==> src/rtl/immediate_field_encoder.sv <==
// ---------------------------------------------------------------------------
// immediate_field_encoder
//   Packs a 32-bit operand into a 12-bit ARM instruction immediate field and
//   reports whether the operand is representable in the selected format.
//   Formats (SISE): 00 imm8, 01 imm12, 10 split imm4:imm4, 11 rotated imm8.
//   EN selects the signed (sign-extension) or unsigned (zero) rule. EN is
//   ignored for the rotated format.
//   The rotated format is solved by a one-rotation-per-cycle search, so its
//   latency ranges from 1 to 16 cycles. All other formats take 1 cycle.
//
// Ports
//   Clk      in   1   rising-edge clock
//   Reset_n  in   1   asynchronous active-low reset
//   Start    in   1   request, sampled only while idle
//   Value    in   32  operand, captured when a request is accepted
//   SISE     in   2   format select
//   EN       in   1   1 = signed rule, 0 = unsigned rule
//   Busy     out  1   request in progress
//   Done     out  1   one-cycle completion pulse
//   Fits     out  1   operand representable (held until next Done)
//   Field    out  12  packed immediate, zero when Fits=0 (held until next Done)
// ---------------------------------------------------------------------------
module immediate_field_encoder (
  input  logic        Clk,
  input  logic        Reset_n,
  input  logic        Start,
  input  logic [31:0] Value,
  input  logic [1:0]  SISE,
  input  logic        EN,
  output logic        Busy,
  output logic        Done,
  output logic        Fits,
  output logic [11:0] Field
);

  localparam logic [1:0] IDLE   = 2'd0;
  localparam logic [1:0] CHECK  = 2'd1;
  localparam logic [1:0] SEARCH = 2'd2;

  logic [1:0]  r_state;
  logic [31:0] r_val;
  logic [1:0]  r_sise;
  logic        r_en;
  logic [3:0]  r_rot;
  logic        r_busy;
  logic        r_done;
  logic        r_fits;
  logic [11:0] r_field;

  // Fixed-format (00/01/10) representability and packing.
  logic        w_fit8;
  logic        w_fit12;
  logic        w_fix_fits;
  logic [11:0] w_fix_field;

  always_comb begin
    w_fit8      = 1'b0;
    w_fit12     = 1'b0;
    w_fix_fits  = 1'b0;
    w_fix_field = 12'h000;
    if (r_en) begin
      w_fit8  = (r_val == {{24{r_val[7]}},  r_val[7:0]});
      w_fit12 = (r_val == {{20{r_val[11]}}, r_val[11:0]});
    end else begin
      w_fit8  = (r_val[31:8]  == 24'h0);
      w_fit12 = (r_val[31:12] == 20'h0);
    end
    case (r_sise)
      2'b00: begin
        w_fix_fits  = w_fit8;
        w_fix_field = {4'h0, r_val[7:0]};
      end
      2'b01: begin
        w_fix_fits  = w_fit12;
        w_fix_field = r_val[11:0];
      end
      2'b10: begin
        w_fix_fits  = w_fit8;
        w_fix_field = {r_val[7:4], 4'h0, r_val[3:0]};
      end
      default: begin
        w_fix_fits  = 1'b0;
        w_fix_field = 12'h000;
      end
    endcase
  end

  // Rotated-format candidate: operand rotated left by 2*rot. With rot=0 the
  // right shift is by 32, which yields zero and leaves the plain operand.
  logic [4:0]  w_sh;
  logic [31:0] w_cand;
  logic        w_cand_hit;

  assign w_sh       = {r_rot, 1'b0};
  assign w_cand     = (r_val << w_sh) | (r_val >> (6'd32 - {1'b0, w_sh}));
  assign w_cand_hit = (w_cand[31:8] == 24'h0);

  always_ff @(posedge Clk or negedge Reset_n) begin
    if (!Reset_n) begin
      r_state <= IDLE;
      r_val   <= 32'h0;
      r_sise  <= 2'b00;
      r_en    <= 1'b0;
      r_rot   <= 4'h0;
      r_busy  <= 1'b0;
      r_done  <= 1'b0;
      r_fits  <= 1'b0;
      r_field <= 12'h000;
    end else begin
      r_done <= 1'b0;
      case (r_state)
        IDLE: begin
          // Also reached in the Done cycle, so back-to-back requests are
          // accepted without an idle gap.
          if (Start) begin
            r_val   <= Value;
            r_sise  <= SISE;
            r_en    <= EN;
            r_rot   <= 4'h0;
            r_busy  <= 1'b1;
            r_state <= (SISE == 2'b11) ? SEARCH : CHECK;
          end
        end
        CHECK: begin
          r_fits  <= w_fix_fits;
          r_field <= w_fix_fits ? w_fix_field : 12'h000;
          r_done  <= 1'b1;
          r_busy  <= 1'b0;
          r_state <= IDLE;
        end
        SEARCH: begin
          // Smallest matching rotation wins because rot counts upward.
          if (w_cand_hit) begin
            r_fits  <= 1'b1;
            r_field <= {r_rot, w_cand[7:0]};
            r_done  <= 1'b1;
            r_busy  <= 1'b0;
            r_state <= IDLE;
          end else if (r_rot == 4'hF) begin
            r_fits  <= 1'b0;
            r_field <= 12'h000;
            r_done  <= 1'b1;
            r_busy  <= 1'b0;
            r_state <= IDLE;
          end else begin
            r_rot <= r_rot + 4'h1;
          end
        end
        default: begin
          r_busy  <= 1'b0;
          r_state <= IDLE;
        end
      endcase
    end
  end

  assign Busy  = r_busy;
  assign Done  = r_done;
  assign Fits  = r_fits;
  assign Field = r_field;

endmodule

==> config.mk <==
export PLATFORM = asap7
export DESIGN_NAME = immediate_field_encoder
export DESIGN_NICKNAME = d
export VERILOG_FILES = /design/src/rtl/immediate_field_encoder.sv
export SDC_FILE = /design/constraint.sdc
export NUM_CORES = 1
export LEC_CHECK = 0
export ABC_AREA = 1
export BUFFER_PORTS_ARGS = -buffer_cell BUFx4_ASAP7_75t_R
export CORE_MARGIN = 1.2
export CORE_UTILIZATION = 25
export CORNER = BC
export CTS_BUF_LIST = BUFx4_ASAP7_75t_R BUFx8_ASAP7_75t_R BUFx16f_ASAP7_75t_R
export CTS_CLUSTER_SIZE = 30
export DETAILED_ROUTE_END_ITERATION = 7
export PLACE_DENSITY_LB_ADDON = 0.05
export RECOVER_POWER = 25
export SYNTH_ARGS = -nofsm -noshare
export SYNTH_HDL_FRONTEND = slang
export SYNTH_SLANG_ARGS = --single-unit
==> constraint.sdc <==
# times in ps, capacitances in fF
create_clock -name Clk -period 360 [get_ports Clk]
set_input_delay 18 -clock Clk [delete_from_list [all_inputs] [get_ports Clk]]
set_output_delay 18 -clock Clk [all_outputs]
set_load 1 [all_outputs]
==> results of run 1 <==
timing repair:
action	4_1_cts	5_1_grt
hold endpoints to repair	89	0
setup buffers	0	8
gates resized for setup	0	1
hold buffers	77	0
endpoints found under the setup margin	0	11
layer usage:
| layer | global-route usage, % | vias up |
|---|---|---|
| M1 | - | 3107 |
| M2 | 17.5 | 4328 |
| M7 | 0 | - |
| M3 | 14.0 | 139 |
| M6 | 0 | 0 |
| M5 | 1.15 | 0 |
| M4 | 1.38 | 31 |
layout make-up:
cell class	instances	share of cell area, %
well taps	146	3.63
tie cells	56	2.09
clock inverters	3	0.460
inverters	95	3.66
multi-input cells	657	58.2
repair buffers	177	13.4
clock buffers	5	0.435
flip-flops and latches	56	18.1
registers in the layout, summed over array words and instances, names as in the netlist:
| register | cells |
|---|---|
| r_val | 32 |
| Field | 12 |
| r_rot | 4 |
| r_sise | 2 |
| r_state | 2 |
| Busy | 1 |
| Done | 1 |
| Fits | 1 |
| r_en | 1 |
power groups by stage:
stage	sequential, mW	combinational, mW	clock [mW]
floorplan	0.474	2.28	0
detailed placement	0.602	2.51	0
finish	0.588	2.51	0.138
global placement	0.600	2.52	0
CTS	0.594	2.53	0.141
global route	0.604	2.65	0.150
cell usage after synthesis (3+ instances only):
master / instances
NOR3x1: 28
NAND3x1: 27
AND4x1: 5
AO21x1: 67
OR3x1: 3
OA21x2: 6
DFFASRHQNx1: 56
AND2x2: 11
NOR2x1: 181
BUFx2: 36
NAND2x1: 128
INVx1: 88
OAI21x1: 77
OR4x1: 5
AO221x1: 6
XOR2x2: 5
BUFx12f: 3
AOI22x1: 5
AOI21x1: 73
BUFx4f: 3
BUFx6f: 9
AOI211x1: 3
INVx2: 6
AND3x1: 7
OA211x2: 3
BUFx3: 14
NAND2x2: 9
OR2x2: 3
kinds of logic after synthesis:
group                     after synthesis  share of synthesized area, %
AOI/OAI and AO/OA                     241                          26.5
xor gates and xnor gates                6                         0.975
buffers and inverters                 161                          10.7
DFF                                    56                          21.2
other                                   1                        0.0437
and+or+nand+nor                       410                          40.6
tightest hold or removal path, delay by kind of cell:
family,cells,cell delay [ps]
AOI/OAI and AO/OA,1,14
buffers and inverters,3,39
path summary, 6_finish.rpt:
kind | startpoint | endpoint | slack (ps) | cells after the start
min reg2reg | Busy | Busy | 40 | 1
max | r_rot[0] | Fits | 14 | 17
max in group asynchronous | Reset_n | r_rot[0] | 270 | 5
min in group asynchronous | Reset_n | r_val[2] | 17 | 4
max reg2reg | r_rot[0] | Fits | 14 | 17
min | Value[29] | r_val[29] | 5 | 4
per-stage QoR:
step	std cells	total power, mW	hold slack, ps
2_1_floorplan	930	2.76	1.10
3_3_place_gp	1103	3.12	32.4
3_5_place_dp	1103	3.11	32.4
4_1_cts	1188	3.27	2.36
5_1_grt	1195	3.41	1.25
6_report	1195	3.24	5.03
==> metrics.txt, run 1 <==
Synth Register Bits=56; final wirelength=2880 µm; io pins=53; Synth Warn #=1; CORE AREA=slightly below 400 µm²; Worst EP arrival=about 390 ps; multi-input gate area in the final layout=68.2 µm²; post-synth top area cell=DFFASRHQNx1; clk_skew=4.92 ps; Reg area=21.2 µm²; post-DP HPWL=2340 µm; Critical Setup Path Class=reg -> reg; Yosys top cell area share=21.2%; antenna-violating nets left=0; global-route wire length before repair=4320 µm; highest metal used=M5; Final WS setup=roughly 14 ps; Mapped Area=100 µm²; sw power=1.87 mW; CP max stage delay=62 ps; latest clock arrival within the worst-skew pair=roughly 50 ps; Final setup viols=0; M3 wire length=1380 µm; f_max=between 2000 and 3000 MHz; Sw Share=just under 60%; Finished Cell Area=117 µm²; 1st-iter DRT viols=between 100 and 150; RSZ-0062 raised after global routing=false; Worst path slowest cell=DFFASRHQNx1; CTS HTree Levels=2; Main synth FF type=DFFASRHQNx1; die height=22.4 µm; status=finished, final reports clean; die area=503 µm²; syn_area_per_cell=approximately 0.11 µm²; Tcrit/Tclk final=96.1%; total vias in the final route=7605; Area Overhead vs Synth=17.0%; Vias per Instance=between 6 and 7; Worst-Margin Slew=170 ps; # port buffers=52; Overall Global Routing Usage=7.02%; top cells by area, synth=DFFASRHQNx1, NOR2x1, NAND2x1, OAI21x1, AOI21x1; worst path required time=around 400 ps; Comb pwr share=77.6%; Slew HR=46.8%; Internal=between 1 and 1.5 mW; crit start category=flop; DRC viols=0; router iterations before antenna repair=4; gp weighted congestion=0.532; Clock power frac=4.3%; TritonCTS clock tree=done; routed wire length per instance=2.41 µm; Clock Tree Buf Depth=2; Worst Hold Class=in -> reg; Crit path max-delay family=simple AND/OR/NAND/NOR gates; Die X=22.4 µm; M4 wire len=86 µm; grt ovf=0; sequence of cells on the critical path=BUFx6f, NOR2x1, OAI21x1, NAND2x1, NOR2x1, INVx1, AOI21x1, NOR2x1, NOR2x1, NAND2x1, NOR2x1, NAND2x1, OAI21x1, BUFx6f, NAND2x1, NOR2x1, NOR2x1; Slew Limit Fails=0; Starting Density=about a quarter; root buffer cell=BUFx4; most common cell after layout, fill and taps aside=NOR2x1; Seq/Total Area, Yosys=a little over a fifth; post-synthesis cell type count=36; most frequent cells in the layout=NOR2x1, NAND2x1, INVx1; dpl ws=approximately 17 ps; Reg power frac=18.2%; CTS buffer count=5; cells after synthesis=875; Crit. End Element=flop; Buf/Inv on CP=3; NumNets Final=~1100; final core utilization=around 30%; leakage dissipation=63.1 nW; DP Area=110 µm²; clock slew at reported path FFs=around 29 ps; final setup TNS=0 ps; max cap viols=0; floorplan row count=73; fillers=around 2000; Final min period=346 ps; M2 wire length=1380 µm; maximum fanout along the worst path=30; async set or reset register ratio after synthesis=100%; Antenna diodes=0; final hold vios=0; pin count of the biggest net entering global routing=between 40 and 50; VDD IR max=3690 µV; Most Frequent Cell on Critical Path=NOR2x1; pwr/cell area=around 28000 nW/µm²; share of cells above drive strength 1=22.0%; vias in the first global route=between 7000 and 8000; CTS Sinks=56
Note: power is estimated with default switching activity, not from simulation.
==> inputs of run 2 (changes only) <==
==> constraint.sdc (replaced) <==
# times in ps, capacitances in fF
create_clock -name Clk -period 360 [get_ports Clk]
set_input_delay 54 -clock Clk [delete_from_list [all_inputs] [get_ports Clk]]
set_output_delay 54 -clock Clk [all_outputs]
set_load 1 [all_outputs]
==> run 2 against run 1 <==
Compared with the run above: sequential power is essentially flat; cell count shrank 7.1%; combinational power is essentially flat; fmax grew 0.32%; global-route usage shrank 0.18 points; largest power group unchanged; via count shrank 4.5%; critical path depth shrank 2; utilization shrank 1.6 points.
==> metrics.txt, run 2 (synthesis results as in run 1) <==
status=finished, final reports clean; worst path required time=396 ps (-3 ps); Worst EP arrival=381 ps (-4 ps); pwr/cell area=28800 nW/µm² (+4.4%); die area=503 µm² (unchanged); Biggest register=r_val; router iterations before antenna repair=2 (-2); CTS HTree Levels=2 (unchanged); Worst path slowest cell=DFFASRHQNx1; VDD IR max=4580 µV (+24%); Slew HR=21.1% (-26 points); final setup TNS=0 ps (unchanged); Crit path max-delay family=simple AND/OR/NAND/NOR gates; Area Overhead vs Synth=10.9%; Final min period=345 ps (-1.12 ps); CORE AREA=393 µm² (unchanged); Final setup viols=0 (unchanged); Worst Hold Class=in -> reg; most common cell after layout, fill and taps aside=NOR2x1; NumNets Final=1001 (-7.8%); M4 wire len=105 µm (+22%); Final Power=3.20 mW (-1.1%); leakage dissipation=59.4 nW (-5.8%); gp weighted congestion=0.549 (+3.2%); Buf/Inv on CP=3 (unchanged); Antenna diodes=0 (unchanged); Starting Density=25.5% (unchanged); Finished Cell Area=111 µm² (-5.3%); Critical Setup Path Class=reg -> reg; 1st-iter DRT viols=93 (-26%); sequence of cells on the critical path=BUFx24, NOR2x1, INVx1, AOI21x1, NOR2x1, NAND2x1, NOR2x1, AOI21x1, NOR3x1, NAND2x1, NOR2x1, AOI21x1, BUFx6f, NOR3x1, AOI21x1; latest clock arrival within the worst-skew pair=51 ps (about the same); M2 wire length=1350 µm (-1.8%); RSZ-0062 raised after global routing=false; vias in the first global route=6772 (-5.9%); floorplan row count=73 (unchanged); Slew Limit Fails=0 (unchanged); post-DP HPWL=2320 µm (-0.76%); total vias in the final route=7260 (-4.5%); antenna-violating nets left=0 (unchanged); final wirelength=2810 µm (-2.5%); share of cells above drive strength 1=15.4% (-6.7 points); maximum fanout along the worst path=46 (+53%); fillers=1980 (-0.95%); Final WS setup=15.0 ps (+1.12 ps); DRC viols=0 (unchanged); grt ovf=0 (unchanged); Clock Tree Buf Depth=2 (unchanged); pin count of the biggest net entering global routing=57 (+27%); Worst-Margin Slew=253 ps (+82.2 ps); Tcrit/Tclk final=95.8% (-0.31 points); Crit. End Element=flop; CTS Sinks=56 (unchanged); io pins=53 (unchanged); root buffer cell=BUFx4; final hold vios=0 (unchanged); # port buffers=52 (unchanged); dpl ws=9.50 ps (-7.72 ps); final core utilization=28.3% (-1.6 points); global-route wire length before repair=4190 µm (-3.1%); f_max=2900 MHz (+0.32%); die height=22.4 µm (unchanged); flip-flop count of the largest register after layout=32 (unchanged); CP max stage delay=59 ps (-4 ps); Die X=22.4 µm (unchanged); Vias per Instance=6.54 (+2.8%); clock slew at reported path FFs=25 ps (-4 ps); clk_skew=6.51 ps (+1.59 ps); CTS buffer count=5 (unchanged); TritonCTS clock tree=done; DP Area=110 µm² (-0.19%); M3 wire length=1320 µm (-4.4%); most frequent cells in the layout=NOR2x1, NAND2x1, INVx1; max cap viols=0 (unchanged); routed wire length per instance=2.53 µm (+5.0%); crit start category=flop; Overall Global Routing Usage=6.84% (-0.18 points)
run 2: cell types whose count changed in the layout (fill, tap and decap cells not counted), sizes merged:
cell | previous run | this run
BUF | 182 | 98
CKINVDC | 1 | 0
run 2: final cells by class:
class                           count  area, µm²  share of cell area, %
Clock buffer                        6      0.612                  0.551
Clock inverter                      2      0.175                  0.158
Inverter                           95       4.29                   3.86
Multi-Input combinational cell    657       68.4                   61.5
Sequential cell                    56       21.2                   19.1
Tap cell                          146       4.26                   3.83
Tie cell                           56       2.45                   2.21
Timing Repair Buffer               92       9.71                   8.74
run 2: metrics by stage:
| stage | hold WS [ps] | std cells |
|---|---|---|
| final | 14.9 | 1110 |
| after global routing | 10.1 | 1110 |
| after CTS | 8.74 | 1106 |
| after detailed placement | 39.6 | 1098 |
| after global placement | 39.7 | 1098 |
| after floorplan | 37.1 | 930 |
run 2: report_power, final:
part           internal [mW]  total (mW)  switching (mW)
Sequential             0.392       0.587           0.195
Combinational          0.917        2.48            1.57
Clock                 0.0442       0.129          0.0847
run 2: repair_timing:
action / 4_1_cts / 5_1_grt
setup buffers: 0 / 4
resized for setup: 0 / 3
endpoints found under the setup margin: 0 / 14
hold buffers: 0 / 0
run 2: path summary, 6_finish.rpt:
| check | startpoint | to | slack (ps) | cells past startpoint |
|---|---|---|---|---|
| setup / recovery | r_rot[0] | Field[5] | 15 | 15 |
| hold / removal | SISE[1] | r_state[0] | 15 | 2 |
| setup reg to reg | r_rot[0] | Field[5] | 15 | 15 |
| hold reg to reg | Busy | Busy | 40 | 1 |
| max in group asynchronous | Reset_n | r_rot[0] | 262 | 1 |
| min in group asynchronous | Reset_n | Busy | 24 | 1 |
run 2: worst reg2reg max path, stage by stage (launching register included):
cell and delay (ps):
DFFASRHQNx1 59, BUFx24 31, NOR2x1 42, INVx1 14
AOI21x1 11, NOR2x1 15, NAND2x1 15, NOR2x1 12
AOI21x1 15, NOR3x1 18, NAND2x1 12, NOR2x1 14
AOI21x1 23, BUFx6f 25, NOR3x1 17, AOI21x1 12
run 2: routing by layer:
layer  track usage (%)  vias to the layer above  part of all wire, %
M2                17.5                     4121                   48
M6                   0                        0                    0
M1                   -                     2937                    -
M3                13.0                      173                   47
M5                1.11                        0                  1.4
M4                1.55                       29                  3.7
M7                   0                        -                    0
==> inputs of run 3 (changes only) <==
--- a/config.mk
+++ b/config.mk
@@ -6,13 +6,13 @@
 export NUM_CORES = 1
 export LEC_CHECK = 0
 export ABC_AREA = 1
-export BUFFER_PORTS_ARGS = -buffer_cell BUFx4_ASAP7_75t_R
 export CORE_MARGIN = 1.2
 export CORE_UTILIZATION = 25
 export CORNER = BC
 export CTS_BUF_LIST = BUFx4_ASAP7_75t_R BUFx8_ASAP7_75t_R BUFx16f_ASAP7_75t_R
 export CTS_CLUSTER_SIZE = 30
 export DETAILED_ROUTE_END_ITERATION = 7
+export DONT_BUFFER_PORTS = 1
 export PLACE_DENSITY_LB_ADDON = 0.05
 export RECOVER_POWER = 25
 export SYNTH_ARGS = -nofsm -noshare
==> run 3 against run 2 <==
Compared with the run above: non-clock buffer count shrank 14; critical path depth grew 1; combinational power shrank 2%; first-iteration DRC count grew 17%; power shrank 1.4%; via count shrank 0.47%; clock power grew 5%; register-to-register slack lost 4 ps.
==> metrics.txt, run 3 (synthesis results as in run 1) <==
Crit path max-delay family=simple AND/OR/NAND/NOR gates; RSZ-0062 raised after global routing=false; TritonCTS clock tree=done; M2 wire length=1410 µm (+4.5%); CORE AREA=393 µm² (unchanged); NumNets Final=987 (-1.4%); setup slack, reg-to-reg=11 ps (-4 ps); Buf/Inv on CP=4 (+1); grt peak-use layer=M2; final setup TNS=0 ps (unchanged); DRC viols=0 (unchanged); Worst path slowest cell=DFFASRHQNx1; M3 wire length=1340 µm (+1.9%); root buffer cell=BUFx4; Starting Density=25.5% (unchanged); routing usage on M3=13.4% (+0.32 points); Worst Hold Path EP=r_state[0]; flip-flop count of the largest register after layout=32 (unchanged); CTS buffer count=5 (unchanged); io pins=53 (unchanged); clk_skew=4.60 ps (-1.92 ps); Slew HR=16.3% (-4.8 points); Reg area=21.2 µm² (unchanged); M4 wire len=90 µm (-14%); crit start category=flop; Worst-Margin Slew=268 ps (+15.3 ps); router iterations before antenna repair=2 (unchanged); CTS Sinks=56 (unchanged); # port buffers=0 (-100%); Worst Hold Depth=2 (unchanged); final hold vios=0 (unchanged); final core utilization=27.7% (-0.62 points); sequence of cells on the critical path=BUFx6f, BUFx6f, NOR2x1, OAI21x1, NAND2x1, NOR2x1, INVx1, AOI21x1, NOR2x1, NOR3x1, NAND2x1, NOR2x1, AOI21x1, BUFx6f, NOR3x1, AOI21x1; Worst Hold Class=in -> reg; Die X=22.4 µm (unchanged); max cap viols=0 (unchanged); latest clock arrival within the worst-skew pair=51 ps (about the same); Slew Limit Fails=0 (unchanged); Tcrit/Tclk final=96.9% (+1.1 points); leakage dissipation=57.0 nW (-4.1%); antenna-violating nets left=0 (unchanged); global-route wire length before repair=4290 µm (+2.4%); status=finished, final reports clean; Final Power=3.16 mW (-1.4%); hold path start=SISE[1]; VDD IR max=4230 µV (-7.7%); Worst EP arrival=385 ps (+4 ps); share of cells above drive strength 1=13.9% (-1.5 points); f_max=2870 MHz (-1.1%); Final min period=349 ps (+3.80 ps); maximum fanout along the worst path=29 (-37%); Biggest register=r_val; routed wire length per instance=2.64 µm (+4.1%); Reg2Reg Depth=16 (+1); most frequent cells in the layout=NOR2x1, NAND2x1, INVx1; Crit. End Element=flop; grt ovf=0 (unchanged); CTS HTree Levels=2 (unchanged); die height=22.4 µm (unchanged); post-DP HPWL=2350 µm (+1.2%); worst path required time=396 ps (about the same); final hold slack=6.50 ps (-8.41 ps); M2 Usage GRT=18.2% (+0.69 points); post-route insts no fill=1096 (-1.3%); CP max stage delay=54 ps (-5 ps); total vias in the final route=7226 (-0.47%); multi-input gate area in the final layout=68.2 µm² (-0.17%); floorplan row count=73 (unchanged); Most Frequent Cell on Critical Path=NOR2x1; fillers=1959 (-1.1%); pwr/cell area=29000 nW/µm² (+0.81%); final wirelength=2890 µm (+2.8%); GRT M4 Usage=1.41% (-0.15 points); Critical Setup Path Class=reg -> reg; 1st-iter DRT viols=109 (+17%); gp weighted congestion=0.543 (-1.1%); die area=503 µm² (unchanged); Clock Tree Buf Depth=2 (unchanged); pin count of the biggest net entering global routing=57 (unchanged); RR Startpoint=r_rot[0]; most common cell after layout, fill and taps aside=NOR2x1; Overall Global Routing Usage=7.03% (+0.19 points); clock slew at reported path FFs=28 ps (+3 ps); Placed Cells=1049 (-4.5%); vias in the first global route=6855 (+1.2%); Final setup viols=0 (unchanged); Area Overhead vs Synth=8.44%; Worst R2R End=Field[9]; Vias per Instance=6.59 (+0.80%); Antenna diodes=0 (unchanged)
==> run 3: changes by cell type in the layout (fill, tap and decap cells not counted), moves of 2 or more <==
cell    delta
BUFx2     +37
BUFx3      -4
BUFx4     -52
BUFx6f     +5
INVx3      -2
NOR2x1     +2
NOR2x2     -2
==> run 3: how the worst max path moves through the flow <==
stage	depth (start not counted)	to	startpoint
3_5_place_dp	16	Fits	r_rot[0]
2_1_floorplan	16	Field[2]	r_rot[1]
6_report	16	Field[9]	r_rot[0]
5_1_grt	13	Field[9]	r_rot[2]
4_1_cts	16	Field[9]	r_rot[0]
3_3_place_gp	13	Field[7]	r_rot[2]
==> run 3: metal layers <==
metal / up-vias / share of wire [%]
M7: - / 0
M6: 0 / 0
M5: 0 / 1.6
M4: 32 / 3.1
M3: 170 / 46
M2: 4116 / 49
M1: 2908 / -
==> run 3: layout make-up <==
type / count / area share (%)
clock inverter: 3 / 0.497
clock buffer: 5 / 0.470
multi-input combinational: 657 / 62.8
inverter: 95 / 3.93
timing repair buffer: 78 / 6.58
tie: 56 / 2.25
sequential: 56 / 19.5
tap: 146 / 3.92
==> run 3: worst register-to-register path: cells and delay by family, from the launching register on <==
kind / cells / stage delay, ps
buffers and inverters: 4 / 84
flip-flops: 1 / 54
AND/OR/NAND/NOR: 8 / 142
AO/OA/AOI/OAI: 4 / 55
==> run 3: where the power goes <==
group,total (mW),leakage [nW],internal [mW],switching (mW)
clock network,0.136,0.643,0.0418,0.0947
registers,0.590,6.38,0.392,0.198
logic,2.43,49.9,0.861,1.57
==> run 3: stage by stage <==
| step | setup slack (ps) | instance area, µm² |
|---|---|---|
| 6_report | 11.2 | 109 |
| 3_5_place_dp | 23.5 | 105 |
| 4_1_cts | 17.2 | 109 |
| 3_3_place_gp | 21.7 | 105 |
| 5_1_grt | 1.27 | 109 |
| 2_1_floorplan | 56.2 | 103 |
==> run 3: timing repair <==
item | in CTS | in global routing
setup endpoints to repair | 0 | 2
hold endpoints to repair | 93 | 0
gates resized for setup | 0 | 0
setup buffers | 0 | 1
hold buffers | 38 | 0
